## src/rtl/uart_pkg.sv

```systemverilog
// Shared types and constants for the configurable-format UART receiver.
package uart_pkg;

    typedef enum logic [2:0] {
        IDLE      = 3'd0,
        START     = 3'd1,
        DATA      = 3'd2,
        PARITY    = 3'd3,
        STOP      = 3'd4,
        WAIT_IDLE = 3'd5
    } rx_state_t;

    localparam logic [1:0] PAR_NONE = 2'd0;
    localparam logic [1:0] PAR_EVEN = 2'd1;
    localparam logic [1:0] PAR_ODD  = 2'd2;

    localparam logic [1:0] BITS_5 = 2'd0;
    localparam logic [1:0] BITS_6 = 2'd1;
    localparam logic [1:0] BITS_7 = 2'd2;
    localparam logic [1:0] BITS_8 = 2'd3;

    function automatic logic par_enabled(input logic [1:0] par);
        return (par == PAR_EVEN) || (par == PAR_ODD);
    endfunction

endpackage

```

## src/rtl/glitch_filter.sv

```systemverilog
// Input conditioning: optional 2-flop synchronizer, a run-length glitch filter
// and a falling-edge detector on the filtered level.
module glitch_filter #(
    parameter int   LEN               = 2,
    parameter logic RST_VAL           = 1'b0,
    parameter logic WITH_SYNCHRONIZER = 1'b1
) (
    input  logic clk,
    input  logic rst_n,
    input  logic din,
    output logic dout,
    output logic fall
);

    logic sync_w;
    logic val_w;
    logic prev_q;

    genvar gi;
    generate
        if (WITH_SYNCHRONIZER) begin : g_sync
            logic [1:0] sync_q;
            for (gi = 0; gi < 2; gi++) begin : g_stage
                if (gi == 0) begin : g_first
                    always_ff @(posedge clk or negedge rst_n) begin
                        if (!rst_n) sync_q[gi] <= RST_VAL;
                        else        sync_q[gi] <= din;
                    end
                end else begin : g_next
                    always_ff @(posedge clk or negedge rst_n) begin
                        if (!rst_n) sync_q[gi] <= RST_VAL;
                        else        sync_q[gi] <= sync_q[gi-1];
                    end
                end
            end
            assign sync_w = sync_q[1];
        end else begin : g_nosync
            assign sync_w = din;
        end

        if (LEN == 0) begin : g_nofilt
            assign val_w = sync_w;
        end else begin : g_filt
            localparam int CW = (LEN < 2) ? 1 : $clog2(LEN);
            logic          val_q, val_d;
            logic [CW-1:0] cnt_q, cnt_d;

            // The level only flips after LEN consecutive disagreeing samples.
            always_comb begin
                val_d = val_q;
                cnt_d = cnt_q;
                if (sync_w == val_q) begin
                    cnt_d = '0;
                end else if (cnt_q == CW'(LEN - 1)) begin
                    val_d = sync_w;
                    cnt_d = '0;
                end else begin
                    cnt_d = cnt_q + CW'(1);
                end
            end

            always_ff @(posedge clk or negedge rst_n) begin
                if (!rst_n) begin
                    val_q <= RST_VAL;
                    cnt_q <= '0;
                end else begin
                    val_q <= val_d;
                    cnt_q <= cnt_d;
                end
            end
            assign val_w = val_q;
        end
    endgenerate

    always_ff @(posedge clk or negedge rst_n) begin
        if (!rst_n) prev_q <= RST_VAL;
        else        prev_q <= val_w;
    end

    assign dout = val_w;
    assign fall = prev_q & ~val_w;

endmodule

```

## src/rtl/uart_rx_fmt_baud_tick.sv

```systemverilog
// Bit-timing generator: half-period preload on go, then full-period reloads,
// producing one tick per bit at the bit centre.
module uart_baud_tick #(
    parameter int DIV_WIDTH = 8
) (
    input  logic                 clk,
    input  logic                 rst_n,
    input  logic                 go,
    input  logic                 active,
    input  logic [DIV_WIDTH-1:0] div,
    output logic                 tick
);

    localparam logic [DIV_WIDTH:0] ONE = {{DIV_WIDTH{1'b0}}, 1'b1};

    logic [DIV_WIDTH:0] cnt_q, cnt_d;

    // Reload with div+1 so consecutive ticks are div+2 clocks apart.
    always_comb begin
        tick  = active && (cnt_q == '0);
        cnt_d = cnt_q;
        if (go) begin
            cnt_d = {1'b0, div >> 1};
        end else if (tick) begin
            cnt_d = {1'b0, div} + ONE;
        end else if (active) begin
            cnt_d = cnt_q - ONE;
        end
    end

    always_ff @(posedge clk or negedge rst_n) begin
        if (!rst_n) cnt_q <= '0;
        else        cnt_q <= cnt_d;
    end

endmodule

```

## src/rtl/uart_rx_fmt.sv

```systemverilog
// Configurable-format UART receiver (5-8 data bits, N/E/O parity, 1-2 stop
// bits) with false-start rejection, per-frame status and an overrun-flagging output register.
module uart_rx_fmt
    import uart_pkg::*;
#(
    parameter int DIV_WIDTH     = 8,
    parameter int GLITCH_FILTER = 2
) (
    input  logic                 clk,
    input  logic                 rst_n,
    input  logic                 rx,
    input  logic [DIV_WIDTH-1:0] div,
    input  logic [1:0]           cfg_bits,
    input  logic [1:0]           cfg_par,
    input  logic                 cfg_stop2,
    output logic [7:0]           out_data,
    output logic                 out_perr,
    output logic                 out_ferr,
    output logic                 out_brk,
    output logic                 out_valid,
    input  logic                 out_ready,
    output logic                 ovr_stb,
    output logic                 busy
);

    rx_state_t            state_q, state_d;
    logic [1:0]           bits_q, bits_d;
    logic [1:0]           par_q, par_d;
    logic                 stop2_q, stop2_d;
    logic [DIV_WIDTH-1:0] div_q, div_d;
    logic [2:0]           bit_cnt_q, bit_cnt_d;
    logic                 stop_cnt_q, stop_cnt_d;
    logic [7:0]           shift_q, shift_d;
    logic                 par_bit_q, par_bit_d;
    logic                 ferr_q, ferr_d;
    logic [7:0]           out_data_q, out_data_d;
    logic                 out_perr_q, out_perr_d;
    logic                 out_ferr_q, out_ferr_d;
    logic                 out_brk_q, out_brk_d;
    logic                 out_valid_q, out_valid_d;
    logic                 ovr_q, ovr_d;

    logic                 rx_val, rx_fall;
    logic                 go, active, tick;
    logic [DIV_WIDTH-1:0] div_eff;
    logic                 last_bit, frame_done, par_en;
    logic                 ferr_now, brk_now, perr_now;

    glitch_filter #(
        .LEN              (GLITCH_FILTER),
        .RST_VAL          (1'b0),
        .WITH_SYNCHRONIZER(1'b1)
    ) u_filter (
        .clk  (clk),
        .rst_n(rst_n),
        .din  (rx),
        .dout (rx_val),
        .fall (rx_fall)
    );

    assign go      = (state_q == IDLE) && rx_fall;
    assign active  = (state_q == START) || (state_q == DATA) ||
                     (state_q == PARITY) || (state_q == STOP);
    // The preload must see the live divisor on the go cycle; reloads use the latched copy.
    assign div_eff = go ? div : div_q;

    uart_baud_tick #(.DIV_WIDTH(DIV_WIDTH)) u_baud (
        .clk   (clk),
        .rst_n (rst_n),
        .go    (go),
        .active(active),
        .div   (div_eff),
        .tick  (tick)
    );

    assign par_en     = par_enabled(par_q);
    assign last_bit   = (bit_cnt_q == (3'd4 + {1'b0, bits_q}));
    assign frame_done = (state_q == STOP) && tick && (!stop2_q || stop_cnt_q);
    assign ferr_now   = ferr_q | ~rx_val;
    assign brk_now    = ferr_now && (shift_q == 8'h00) && (!par_en || !par_bit_q);
    assign perr_now   = par_en && ((^shift_q ^ par_bit_q) != (par_q == PAR_ODD));

    always_ff @(posedge clk or negedge rst_n) begin
        if (!rst_n) begin
            state_q     <= IDLE;
            bits_q      <= '0;
            par_q       <= '0;
            stop2_q     <= 1'b0;
            div_q       <= '0;
            bit_cnt_q   <= '0;
            stop_cnt_q  <= 1'b0;
            shift_q     <= '0;
            par_bit_q   <= 1'b0;
            ferr_q      <= 1'b0;
            out_data_q  <= '0;
            out_perr_q  <= 1'b0;
            out_ferr_q  <= 1'b0;
            out_brk_q   <= 1'b0;
            out_valid_q <= 1'b0;
            ovr_q       <= 1'b0;
        end else begin
            state_q     <= state_d;
            bits_q      <= bits_d;
            par_q       <= par_d;
            stop2_q     <= stop2_d;
            div_q       <= div_d;
            bit_cnt_q   <= bit_cnt_d;
            stop_cnt_q  <= stop_cnt_d;
            shift_q     <= shift_d;
            par_bit_q   <= par_bit_d;
            ferr_q      <= ferr_d;
            out_data_q  <= out_data_d;
            out_perr_q  <= out_perr_d;
            out_ferr_q  <= out_ferr_d;
            out_brk_q   <= out_brk_d;
            out_valid_q <= out_valid_d;
            ovr_q       <= ovr_d;
        end
    end

    always_comb begin
        state_d = state_q;
        case (state_q)
            IDLE:      if (rx_fall) state_d = START;
            START:     if (tick) state_d = rx_val ? IDLE : DATA;
            DATA:      if (tick && last_bit) state_d = par_en ? PARITY : STOP;
            PARITY:    if (tick) state_d = STOP;
            // Leaving at the last stop-tick centre lets a start edge half a bit later re-arm.
            STOP:      if (frame_done) state_d = brk_now ? WAIT_IDLE : IDLE;
            WAIT_IDLE: if (rx_val) state_d = IDLE;
            default:   state_d = IDLE;
        endcase
    end

    always_comb begin
        bits_d      = bits_q;
        par_d       = par_q;
        stop2_d     = stop2_q;
        div_d       = div_q;
        bit_cnt_d   = bit_cnt_q;
        stop_cnt_d  = stop_cnt_q;
        shift_d     = shift_q;
        par_bit_d   = par_bit_q;
        ferr_d      = ferr_q;
        out_data_d  = out_data_q;
        out_perr_d  = out_perr_q;
        out_ferr_d  = out_ferr_q;
        out_brk_d   = out_brk_q;
        out_valid_d = out_valid_q;
        ovr_d       = 1'b0;

        if (go) begin
            bits_d     = cfg_bits;
            par_d      = cfg_par;
            stop2_d    = cfg_stop2;
            div_d      = div;
            bit_cnt_d  = '0;
            stop_cnt_d = 1'b0;
            shift_d    = '0;
            par_bit_d  = 1'b0;
            ferr_d     = 1'b0;
        end

        if (tick) begin
            case (state_q)
                DATA: begin
                    shift_d[bit_cnt_q] = rx_val;
                    bit_cnt_d          = bit_cnt_q + 3'd1;
                end
                PARITY: par_bit_d = rx_val;
                STOP: begin
                    ferr_d     = ferr_now;
                    stop_cnt_d = 1'b1;
                end
                default: ;
            endcase
        end

        // A completion during a handshake replaces the word; otherwise it is dropped.
        if (frame_done) begin
            if (!out_valid_q || out_ready) begin
                out_data_d  = shift_q;
                out_perr_d  = perr_now;
                out_ferr_d  = ferr_now;
                out_brk_d   = brk_now;
                out_valid_d = 1'b1;
            end else begin
                ovr_d = 1'b1;
            end
        end else if (out_valid_q && out_ready) begin
            out_valid_d = 1'b0;
        end
    end

    assign out_data  = out_data_q;
    assign out_perr  = out_perr_q;
    assign out_ferr  = out_ferr_q;
    assign out_brk   = out_brk_q;
    assign out_valid = out_valid_q;
    assign ovr_stb   = ovr_q;
    assign busy      = (state_q != IDLE);

endmodule
```

## config.mk

```make
export PLATFORM = ihp-sg13g2
export DESIGN_NAME = uart_rx_fmt
export DESIGN_NICKNAME = d
export VERILOG_FILES = /design/src/rtl/uart_pkg.sv /design/src/rtl/glitch_filter.sv /design/src/rtl/uart_rx_fmt_baud_tick.sv /design/src/rtl/uart_rx_fmt.sv
export SDC_FILE = /design/constraint.sdc
export NUM_CORES = 1
export LEC_CHECK = 0
export ABC_CLOCK_PERIOD_IN_PS = 1650
export BUFFER_PORTS_ARGS = -buffer_cell sg13g2_buf_2
export CELL_PAD_IN_SITES_DETAIL_PLACEMENT = 1
export CELL_PAD_IN_SITES_GLOBAL_PLACEMENT = 1
export CORE_MARGIN = 24
export CORE_UTILIZATION = 48
export DETAILED_ROUTE_END_ITERATION = 16
export PLACE_DENSITY_LB_ADDON = 0.08
export SLEW_MARGIN = 20
export SYNTH_ARGS = -nofsm -noshare
export SYNTH_HDL_FRONTEND = slang
export SYNTH_SLANG_ARGS = --single-unit
```

## constraint.sdc

```tcl
create_clock -name clk -period 1.65 [get_ports clk]
set_clock_uncertainty 0.2 [all_clocks]
set_input_delay 0.495 -clock clk [delete_from_list [all_inputs] [get_ports clk]]
set_output_delay 0.495 -clock clk [all_outputs]
set_load 0.05 [all_outputs]
```

## ihp-sg13g2_excerpts/config.mk

```make
# Some lines of ihp-sg13g2/config.mk
# A value set with ?= is a default, which the design's own settings replace.
export DONT_USE_CELLS += \
sg13g2_lgcp_1 \
sg13g2_sighold \
sg13g2_slgcp_1 \
sg13g2_dfrbp_2
export IO_PLACER_V ?= Metal2
export IO_PLACER_H ?= Metal3
export MIN_ROUTING_LAYER    ?= Metal2
export MAX_ROUTING_LAYER    ?= Metal5
```

## ihp-sg13g2_excerpts/tech.lef

```lef
# Some lines of ihp-sg13g2/lef/sg13g2_tech.lef
LAYER Metal1
  TYPE ROUTING ;
  DIRECTION HORIZONTAL ;
  PITCH 0.42 ;
  WIDTH 0.16 ;
END Metal1
LAYER Metal2
  TYPE ROUTING ;
  DIRECTION VERTICAL ;
  PITCH 0.48 ;
  WIDTH 0.20 ;
END Metal2
LAYER Metal3
  TYPE ROUTING ;
  DIRECTION HORIZONTAL ;
  PITCH 0.42 ;
  WIDTH 0.20 ;
END Metal3
LAYER Metal4
  TYPE ROUTING ;
  DIRECTION VERTICAL ;
  PITCH 0.48 ;
  WIDTH 0.20 ;
END Metal4
LAYER Metal5
  TYPE ROUTING ;
  DIRECTION HORIZONTAL ;
  PITCH 0.42 ;
  WIDTH 0.20 ;
END Metal5
# Some lines of ihp-sg13g2/lef/sg13g2_stdcell.lef
SITE CoreSite
  CLASS CORE ;
  SIZE 0.48 BY 3.78 ;
END CoreSite
```

## ihp-sg13g2_excerpts/setRC.tcl

```tcl
# Some lines of ihp-sg13g2/setRC.tcl
# kohm/um and pF/um, for estimates until the routed wires are extracted.
set_layer_rc -layer Metal2 -resistance 2.53519E-03 -capacitance 1.69121E-04
set_layer_rc -layer Metal3 -resistance 1.54329E-03 -capacitance 1.82832E-04
set_layer_rc -layer Metal4 -resistance 6.31424E-04 -capacitance 1.66454E-04
set_layer_rc -layer Metal5 -resistance 6.84051E-04 -capacitance 8.57431E-05
set_wire_rc -signal -resistance 2.07259E-03 -capacitance 1.73072E-04
set_wire_rc -clock -resistance 2.48603E-03 -capacitance 1.44812E-04
```

## ihp-sg13g2_excerpts/cells.lib

```liberty
/* Excerpt of the cell library that the flow read, with its values unchanged. Cells: for some kinds
   of gate, the type with the most instances after synthesis of run 1. It also covers part of the
   worst setup path after layout of run 1. Delay tables are given for some arcs of that path, cut to
   the rows and columns near its slews and loads. Further tables are examples, with their first few
   index points only. Everything else is left out. */
/* ihp-sg13g2/lib/sg13g2_stdcell_typ_1p20V_25C.lib */
library (sg13g2_stdcell_typ_1p20V_25C) {
  delay_model : table_lookup;
  capacitive_load_unit (1,pf);
  leakage_power_unit : "1pW";
  time_unit : "1ns";
  voltage_unit : "1V";
  nom_temperature : 25;
  nom_voltage : 1.2;
  operating_conditions (sg13g2_stdcell_typ_1p20V_25C) {
    process : 1;
    temperature : 25;
    voltage : 1.2;
  }
  lu_table_template (TIMING_DELAY_7x7ds1) {
    variable_1 : input_net_transition;
    variable_2 : total_output_net_capacitance;
  }
  power_lut_template (passive_POWER_7x1ds1) {
    variable_1 : input_transition_time;
  }
  cell (sg13g2_buf_4) {
    area : 14.5152;
    pin (X) {
      direction : "output";
      function : "A";
      max_capacitance : 1.2;
      timing () {
        related_pin : "A";
        timing_sense : positive_unate;
        timing_type : combinational;
        cell_fall (TIMING_DELAY_7x7ds1) {
          index_1 ("0.0186, 0.0966, 0.174");
          index_2 ("0.001, 0.0936, 0.156");
          values ( \
            "0.0624446, 0.126646, 0.162059", \
            "0.0998451, 0.165055, 0.200625", \
            "0.124525, 0.191821, 0.227359" \
          );
        }
      }
    }
    pin (A) {
      direction : "input";
      capacitance : 0.00370215;
    }
  }
  cell (sg13g2_dfrbpq_1) {
    area : 48.9888;
    cell_leakage_power : 510.516;
    pin (Q) {
      direction : "output";
      function : "IQ";
      max_capacitance : 0.3;
      timing () {
        related_pin : "CLK";
        timing_sense : non_unate;
        timing_type : rising_edge;
        cell_fall (TIMING_DELAY_7x7ds1) {
          index_1 ("0.0186, 0.0966");
          index_2 ("0.001, 0.0234, 0.039");
          values ( \
            "0.154285, 0.209118, 0.243731", \
            "0.191894, 0.246853, 0.281603" \
          );
        }
      }
    }
    pin (CLK) {
      direction : "input";
      capacitance : 0.00276968;
      internal_power () {
        rise_power (passive_POWER_7x1ds1) {
          index_1 ("0.0186, 0.0966");
          values ( \
            "0.0110468, 0.0106605" \
          );
        }
      }
    }
    pin (D) {
      direction : "input";
      capacitance : 0.00141962;
    }
    pin (RESET_B) {
      direction : "input";
      capacitance : 0.00508666;
    }
    ff (IQ,IQN) {
      clear : "RESET_B'";
      clocked_on : "CLK";
      next_state : "D";
    }
  }
  cell (sg13g2_inv_1) {
    area : 5.4432;
    pin (Y) {
      direction : "output";
      function : "!(A)";
      max_capacitance : 0.3;
      timing () {
        related_pin : "A";
        timing_sense : negative_unate;
        timing_type : combinational;
        cell_fall (TIMING_DELAY_7x7ds1) {
          index_1 ("0.0966, 0.174, 0.3294");
          index_2 ("0.001, 0.0234, 0.039");
          values ( \
            "0.0396842, 0.11785, 0.155482", \
            "0.0504068, 0.151895, 0.196172", \
            "0.0639681, 0.20284, 0.259958" \
          );
        }
      }
    }
    pin (A) {
      direction : "input";
      capacitance : 0.00286745;
    }
  }
  cell (sg13g2_mux2_1) {
    area : 18.144;
    cell_leakage_power : 246.339;
    pin (X) {
      direction : "output";
      function : "(!S*A0)+(S*A1)";
      max_capacitance : 0.3;
    }
    pin (A0) {
      direction : "input";
      capacitance : 0.00278055;
    }
    pin (A1) {
      direction : "input";
      capacitance : 0.00288461;
    }
    pin (S) {
      direction : "input";
      capacitance : 0.00505031;
    }
  }
  cell (sg13g2_nand3_1) {
    area : 9.072;
    cell_leakage_power : 87.1848;
    pin (Y) {
      direction : "output";
      function : "!(A*B*C)";
      max_capacitance : 0.3;
    }
    pin (A) {
      direction : "input";
      capacitance : 0.00287977;
    }
    pin (B) {
      direction : "input";
      capacitance : 0.00300949;
    }
    pin (C) {
      direction : "input";
      capacitance : 0.00297917;
    }
  }
  cell (sg13g2_nor3_2) {
    area : 16.3296;
    pin (Y) {
      direction : "output";
      function : "!(A+B+C)";
      max_capacitance : 0.6;
      timing () {
        related_pin : "C";
        timing_sense : negative_unate;
        timing_type : combinational;
        cell_rise (TIMING_DELAY_7x7ds1) {
          index_1 ("0.0186, 0.0966, 0.174");
          index_2 ("0.001, 0.0468");
          values ( \
            "0.0462979, 0.253526", \
            "0.0695274, 0.282839", \
            "0.0837911, 0.313448" \
          );
        }
      }
    }
    pin (A) {
      direction : "input";
      capacitance : 0.00575969;
    }
    pin (B) {
      direction : "input";
      capacitance : 0.0057518;
    }
    pin (C) {
      direction : "input";
      capacitance : 0.00557185;
    }
  }
  cell (sg13g2_o21ai_1) {
    area : 9.072;
    cell_leakage_power : 126.64;
    pin (Y) {
      direction : "output";
      function : "!((A1+A2)*B1)";
      max_capacitance : 0.3;
    }
    pin (A1) {
      direction : "input";
      capacitance : 0.00337155;
    }
    pin (A2) {
      direction : "input";
      capacitance : 0.0033406;
    }
    pin (B1) {
      direction : "input";
      capacitance : 0.00320963;
    }
  }
}
```

* The excerpt's cells in the synthesized netlist of run 1
** Cells by type
- dfrbpq_1 :: number 57, area of all instances 2792.4 um^2
- mux2_1 :: number 31, area of all instances 562.5 um^2
- o21ai_1 :: number 29, area of all instances 263.1 um^2
- nand3_1 :: number 27, area of all instances 244.9 um^2
- inv_1 :: number 16, area of all instances 87.1 um^2
- buf_4 :: number 1, area of all instances 14.5 um^2
- other types (23) :: number 146, area of all instances 1496.7 um^2
- total :: number 307, area of all instances 5461.2 um^2

* Slew, load and delay along the final worst setup path of run 1
With extracted wires. A load is pins plus wire; the timer also models wire resistance, so a delay can differ from the table's value at that load.
** Start of the path
- Kind :: reg-to-output
- Clock arrival at the launching flip-flop :: 0.3260 ns
** Arcs
- dfrbpq_1 :: pins CLK -> Q, edge in and out rise -> fall, wire delay to the input 0.0000 ns, slew at the input 0.0303 ns, fanout 5, load 0.0282 pF, cell delay 0.2250 ns, arrival at the output 0.5510 ns
- nor3_2 :: pins C -> Y, edge in and out fall -> rise, wire delay to the input 0.0007 ns, slew at the input 0.0921 ns, fanout 2, load 0.0103 pF, cell delay 0.1114 ns, arrival at the output 0.6632 ns
- inv_1 :: pins A -> Y, edge in and out rise -> fall, wire delay to the input 0.0002 ns, slew at the input 0.1066 ns, fanout 3, load 0.0132 pF, cell delay 0.0852 ns, arrival at the output 0.7486 ns
- buf_4 :: pins A -> X, edge in and out fall -> fall, wire delay to the input 0.0001 ns, slew at the input 0.0635 ns, fanout 1, load 0.0529 pF, cell delay 0.1197 ns, arrival at the output 0.8684 ns
** End of the path
- Arrival time :: 0.8693 ns
- Required time :: 0.9550 ns
- Path slack :: 0.0857 ns

==> flow_metrics.py, run 1 <==
metrics = {
    "sta": {
        "timing.final.crit_share_pct": 94.8,
        "worst_slew_pin_slew_ns": 0.271,
        "timing.slew.headroom_pct": 89.2,
        "hold_slack_ns": -0.00135,
        "rsz0062_at_grt": "false",
        "setup_viol": 0,
        "fmax_mhz": 639,
        "fin_crit_ns": 1.56,
        "slew_viol_final": 0,
        "hold_violations": 1,
        "finalSetupTns_ns": 0,
        "setup_ws_ns": 0.0857,
        "drv_fanout": 1,
    },
    "synth": {
        "synth.avg_cell_area_um2": 17.8,
        "syn-num-nets": 324,
        "netlist_area_um2": 5460,
        "yosys_warnings": 1,
        "synth_cell_types": 29,
        "syn_inst": 307,
        "ys_seq_area_share_pct": 51.1,
        "ys_ff_latch": 57,
    },
    "floorplanning": {
        "start_util_pct": 50.2,
        "die_h_um": 155,
        "coreArea_um2": 10900,
        "io_pins": 31,
        "nWellTaps": 0,
        "die_area_um2": 23900,
        "rows": 27,
        "die_x_um": 155,
    },
    "global_route": {
        "grt_max_degree": 17,
        "grt_pass1_wl_mm": 17.6,
        "antenna_found_initial": 0,
        "grt_overflow": 0,
        "grt_usage_pct": 6.55,
        "grt_pass1_vias": 2805,
    },
    "power": {
        "netSwitchingFraction_pct": 27.9,
        "p_seq_share_pct": 49.7,
        "power.internal_mw": 3.82,
        "p_clk_share_pct": 21.8,
        "p_comb_share_pct": 28.5,
        "total_power_mw": 5.30,
        "powerDensity_nw_per_um2": 820,
        "leakagePower_nw": 279,
        "netSwitchingPower_mw": 1.48,
        "vdd_drop_max_mv": 5.20,
    },
    "detailed_routing": {
        "wl_per_cell_um": 27.2,
        "metal3RoutedLength_mm": 5.12,
        "drc_errors": 0,
        "wl_metal2_mm": 5.50,
        "via_per_inst": 6.28,
        "drt_first_pass_iters": 4,
        "wl_metal4_um": 72,
        "vias": 2473,
        "antenna_left": 0,
        "initialDrtViolationCount": 100,
        "drt-total-wl_mm": 10.7,
    },
    "place": {
        "port_buffers": 30,
        "place.gp.congestion": 0.495,
        "dpl.hpwl_mm": 8.42,
        "dp_cells": 369,
        "pre_cts_ws_ns": -0.00742,
        "placed_cell_area_um2": 6010,
    },
    "setup_path": {
        "slowest_delay_ns": 0.23,
        "arrival_ns": 0.87,
        "r2r_end": "shift_q[7]",
        "setup.worst_path.start_class": "flip-flop",
        "worstSetupPathType": "flip-flop to primary output",
        "cp_max_fo": 5,
        "r2r_slack_ns": 0.13,
        "r2r-start": "u_baud.cnt_q[1]",
        "required_ns": 0.95,
        "slowest_stage": "dfrbpq_1",
        "ff2ff_path_depth": 5,
        "crit_path_end_kind": "primary output",
        "path_cells": "nor3_2 > inv_1 > buf_4",
    },
    "outcome": {
        "failed_checks": "negative hold slack, max-fanout violations",
        "run_status": "finished, violations left",
    },
    "clock_network": {
        "clkTransAtPathRegs_ns": 0.03,
        "clock_latency_ns": 0.33,
        "cts_max_path_buffers": 2,
        "cts-root-buf": "buf_4",
        "numCtsBuffers": 17,
        "cts-htree-levels": 4,
        "clkSinkCount": 57,
        "cts_tree": "done",
    },
    "final_layout": {
        "drive_above_1_share_pct": 16.0,
        "num-nets-final": 406,
        "multi_input_area_um2": 2500,
        "final_common_cell": "dfrbpq_1",
        "layout.area.seq_um2": 2790,
        "utilization_pct": 59.4,
        "instances_no_fill": 394,
        "syn2layout_area_growth_pct": 18.4,
        "final_area_um2": 6460,
        "mostFrequentLayoutCells": "57 x dfrbpq_1, 37 x buf_2, 32 x buf_1",
        "insertedDiodeCount": 0,
        "fillers": 706,
    },
    "worst_hold_path": {
        "whs_endpoint": "u_filter.sync_w",
        "hp-start": "u_filter.g_sync.sync_q[0]",
        "min_path_cells": 0,
        "min_path_type": "flip-flop to flip-flop",
    },
    "run": {
        "max_cap_violations": 0,
    },
}
[worst max-delay path: cells and delay by family, from the launching register on]
| kind | cells | cell delay [ns] |
|---|---|---|
| and+or+nand+nor | 1 | 0.11 |
| DFF | 1 | 0.23 |
| buffers and inverters | 2 | 0.21 |
[cells in the mapped netlist]
| library cell | n | area, um^2 |
|---|---|---|
| nor2_1 | 12 | 87.1 |
| nand3_1 | 27 | 245 |
| nand4_1 | 4 | 43.5 |
| xor2_1 | 5 | 72.6 |
| nor4_1 | 7 | 76.2 |
| a21oi_1 | 7 | 63.5 |
| buf_2 | 3 | 27.2 |
| nor4_2 | 2 | 43.5 |
| a22oi_1 | 5 | 54.2 |
| and2_1 | 12 | 109 |
| nand3b_1 | 4 | 50.8 |
| dfrbpq_1 | 57 | 2790 |
| a21o_1 | 5 | 63.5 |
| nand2_1 | 17 | 123 |
| inv_1 | 16 | 87.1 |
| and3_1 | 5 | 63.5 |
| mux2_1 | 31 | 562 |
| nor2_2 | 1 | 10.9 |
| o21ai_1 | 29 | 263 |
| or4_1 | 2 | 29.0 |
| nand2b_1 | 13 | 118 |
| xnor2_1 | 13 | 189 |
| buf_4 | 1 | 14.5 |
| buf_1 | 7 | 50.8 |
| nor3_1 | 9 | 81.6 |
| or3_1 | 3 | 38.1 |
| nor2b_1 | 3 | 27.2 |
| a221oi_1 | 2 | 29.0 |
| or2_1 | 5 | 45.4 |
[final cells by class]
type / count / share of cell area (%)
timing repair buffer: 74 / 10.2
sequential: 57 / 43.2
multi-input combinational: 223 / 38.6
clock buffer: 17 / 6.06
clock inverter: 7 / 0.589
inverter: 16 / 1.35
[registers in the layout, indices dropped and copies added (netlist names), 2 cells and up]
signal and count:
u_baud.cnt_q 9, div_q 8, out_data 8, shift_q 8, bit_cnt_q 3, state_q 3
bits_q 2, par_q 2
[cell families after synthesis]
logic type      synth area share [%]
compound gates                  8.67
xor+xnor                        4.78
buf+inv                         3.29
flops                           51.1
mux                             10.3
simple gates                    21.8
[power by group through the flow]
stage          sequential [mW]  combinational [mW]  clock, mW
3_3_place_gp              2.63                1.45          0
4_1_cts                   2.64                1.50       1.18
2_1_floorplan             2.61                1.03          0
5_1_grt                   2.68                1.68       1.24
6_report                  2.64                1.51       1.15
3_5_place_dp              2.65                1.49          0
[metal layers]
layer,up-vias,track usage (%),part of all wire [%]
Metal5,-,0,0.19
Metal3,18,11.2,48
Metal2,1154,15.4,51
Metal4,3,0,0.67
Metal1,1298,-,-
[how the worst max path moves through the flow]
stage,from,end,slack [ns],cells after the start
6_report,state_q[2],busy,0.09,3
5_1_grt,state_q[2],busy,0.002,3
4_1_cts,state_q[2],busy,0.04,3
3_5_place_dp,out_ready,out_perr,-0.007,7
3_3_place_gp,out_ready,out_data[1],0.06,7
2_1_floorplan,out_ready,out_data[1],0.05,5
[repair_timing]
item,CTS,global route
setup buffers,0,1
hold buffers,0,0
cloned,0,0
pin swaps,0,1
resized for setup,1,1
hold endpoints to repair,0,0
setup endpoints to repair,1,3
(Power assumes the default switching activity.)
==> run 2, diff against run 1 <==
--- a/config.mk
+++ b/config.mk
@@ -9,7 +9,6 @@
 export BUFFER_PORTS_ARGS = -buffer_cell sg13g2_buf_2
 export CELL_PAD_IN_SITES_DETAIL_PLACEMENT = 1
 export CELL_PAD_IN_SITES_GLOBAL_PLACEMENT = 1
-export CORE_MARGIN = 24
 export CORE_UTILIZATION = 48
 export DETAILED_ROUTE_END_ITERATION = 16
 export PLACE_DENSITY_LB_ADDON = 0.08
==> flow_metrics.py, run 2 (synthesized netlist as in run 1, its figures left out) <==
metrics = {
    "final_layout": {
        "insertedDiodeCount": 0,
        "drive_above_1_share_pct": 16.3,
        "mostFrequentLayoutCells": "56 x dfrbpq_1, 37 x buf_2, 33 x buf_1",
        "fillers": 711,
        "largest_reg_flops": 9,
        "final_common_cell": "dfrbpq_1",
        "largest-register": "u_baud.cnt_q",
        "num-nets-final": 405,
        "instances_no_fill": 393,
        "syn2layout_area_growth_pct": 18.2,
    },
    "detailed_routing": {
        "antenna_left": 0,
        "wl_metal2_mm": 5.78,
        "drt-total-wl_mm": 10.7,
        "wl_metal4_um": 51,
        "metal3RoutedLength_mm": 4.86,
        "vias": 2411,
        "wl_per_cell_um": 27.2,
        "drc_errors": 0,
        "drt_first_pass_iters": 4,
        "via_per_inst": 6.13,
        "initialDrtViolationCount": 113,
    },
    "power": {
        "powerDensity_nw_per_um2": 822,
        "leakagePower_nw": 272,
        "vdd_drop_max_mv": 8.79,
    },
    "clock_network": {
        "cts-root-buf": "buf_4",
        "clkSinkCount": 57,
        "clkTransAtPathRegs_ns": 0.03,
        "cts-htree-levels": 4,
        "hold_buffers": 0,
        "numCtsBuffers": 17,
        "clock_latency_ns": 0.33,
        "cts_tree": "done",
        "cts_max_path_buffers": 2,
        "cts_setup_buffers": 0,
    },
    "global_route": {
        "grt_max_degree": 17,
        "grt_usage_pct": 7.86,
        "antenna_found_initial": 0,
        "grt_overflow": 0,
        "grt_pass1_wl_mm": 17.4,
        "grt_pass1_vias": 2725,
    },
    "setup_path": {
        "slowest_delay_ns": 0.21,
        "slowest_stage": "dfrbpq_2",
        "worstSetupPathType": "flip-flop to primary output",
        "startpoint": "state_q[2]",
        "arrival_ns": 0.87,
        "r2r_end": "shift_q[7]",
        "cp_max_fo": 6,
        "ff2ff_path_depth": 5,
        "path_depth": 3,
        "setup.worst_path.start_class": "flip-flop",
        "required_ns": 0.95,
        "crit_path_end_kind": "primary output",
        "critPathTopFamily": "flip-flops",
        "r2r_slack_ns": 0.16,
        "r2r-start": "u_baud.cnt_q[1]",
        "worst-path-buf-inv": 2,
        "crit_end": "busy",
        "path_cells": "nor3_2 > inv_2 > buf_4",
    },
    "sta": {
        "drv_fanout": 1,
        "finalSetupTns_ns": 0,
        "slew_viol_final": 0,
        "setup_viol": 0,
        "fmax_mhz": 639,
        "timing.final.crit_share_pct": 94.9,
        "hold_violations": 1,
        "hold_slack_ns": -0.00149,
        "fin_crit_ns": 1.57,
        "rsz0062_at_grt": "false",
        "timing.slew.headroom_pct": 89.6,
        "setup_ws_ns": 0.0848,
        "worst_slew_pin_slew_ns": 0.260,
    },
    "run": {
        "max_cap_violations": 0,
    },
    "floorplanning": {
        "rows": 27,
        "start_util_pct": 50.4,
        "die_area_um2": 20100,
        "io_pins": 31,
        "die_h_um": 142,
        "coreArea_um2": 10800,
        "die_x_um": 142,
        "nWellTaps": 0,
    },
    "worst_hold_path": {
        "min_path_type": "flip-flop to flip-flop",
    },
    "place": {
        "pre_cts_ws_ns": 0.0389,
        "dpl.hpwl_mm": 8.25,
        "place.gp.congestion": 0.474,
        "port_buffers": 30,
        "dp_cells": 369,
    },
    "outcome": {
        "run_status": "finished, violations left",
        "failed_checks": "negative hold slack, max-fanout violations",
    },
}
-- run 2: worst min path at each step --
stage	from	to	cells after the start
finish	u_filter.g_sync.sync_q[0]	u_filter.sync_w	0
global route	u_filter.g_sync.sync_q[0]	u_filter.sync_w	0
CTS	u_filter.g_sync.sync_q[0]	u_filter.sync_w	0
detailed placement	u_filter.g_sync.sync_q[0]	u_filter.sync_w	0
global placement	u_filter.g_sync.sync_q[0]	u_filter.sync_w	0
floorplan	u_filter.g_sync.sync_q[0]	u_filter.sync_w	0
-- run 2: final cells by class --
type / count / area (um^2) / share of cell area, %
Clock buffer: 17 / 392 / 6.07
Multi-Input combinational cell: 223 / 2500 / 38.8
Inverter: 16 / 88.9 / 1.38
Timing Repair Buffer: 73 / 637 / 9.87
Sequential cell: 57 / 2790 / 43.3
Clock inverter: 7 / 38.1 / 0.590
-- run 2: worst register-to-register path: cells and delay by family, from the launching register on --
kind          cells  stage delay (ns)
flops             1             0.19
mux               1             0.19
simple gates      4             0.79
-- run 2: power breakdown --
part,switching (mW),internal [mW],total [mW]
logic,0.839,0.669,1.51
clock network,0.420,0.741,1.16
registers,0.226,2.41,2.63
total,1.48,3.82,5.30
-- run 2: per-stage QoR --
| step | utilization, % | power [mW] | hold WS (ns) | instance area (um^2) |
|---|---|---|---|---|
| after global routing | 59.6 | 5.60 | 0.00939 | 6450 |
| after global placement | 55.4 | 4.09 | -0.00955 | 6000 |
| after detailed placement | 55.4 | 4.12 | -0.00679 | 6000 |
| final | 59.6 | 5.30 | -0.00149 | 6450 |
| after CTS | 59.5 | 5.31 | 0.00179 | 6440 |
| after floorplan | - | 3.64 | -0.0164 | 5460 |
-- run 2: repair_timing --
action | in CTS | in global routing
pin swaps | 0 | 1
resized for setup | 1 | 4
setup endpoints to repair | 1 | 2
hold endpoints to repair | 0 | 0
-- run 2: per-layer routing --
layer,global-route usage (%),share of wire (%),up-vias
Metal5,0,0,-
Metal4,0,0.48,0
Metal3,12.9,45,18
Metal2,19.3,54,1098
Metal1,-,-,1295
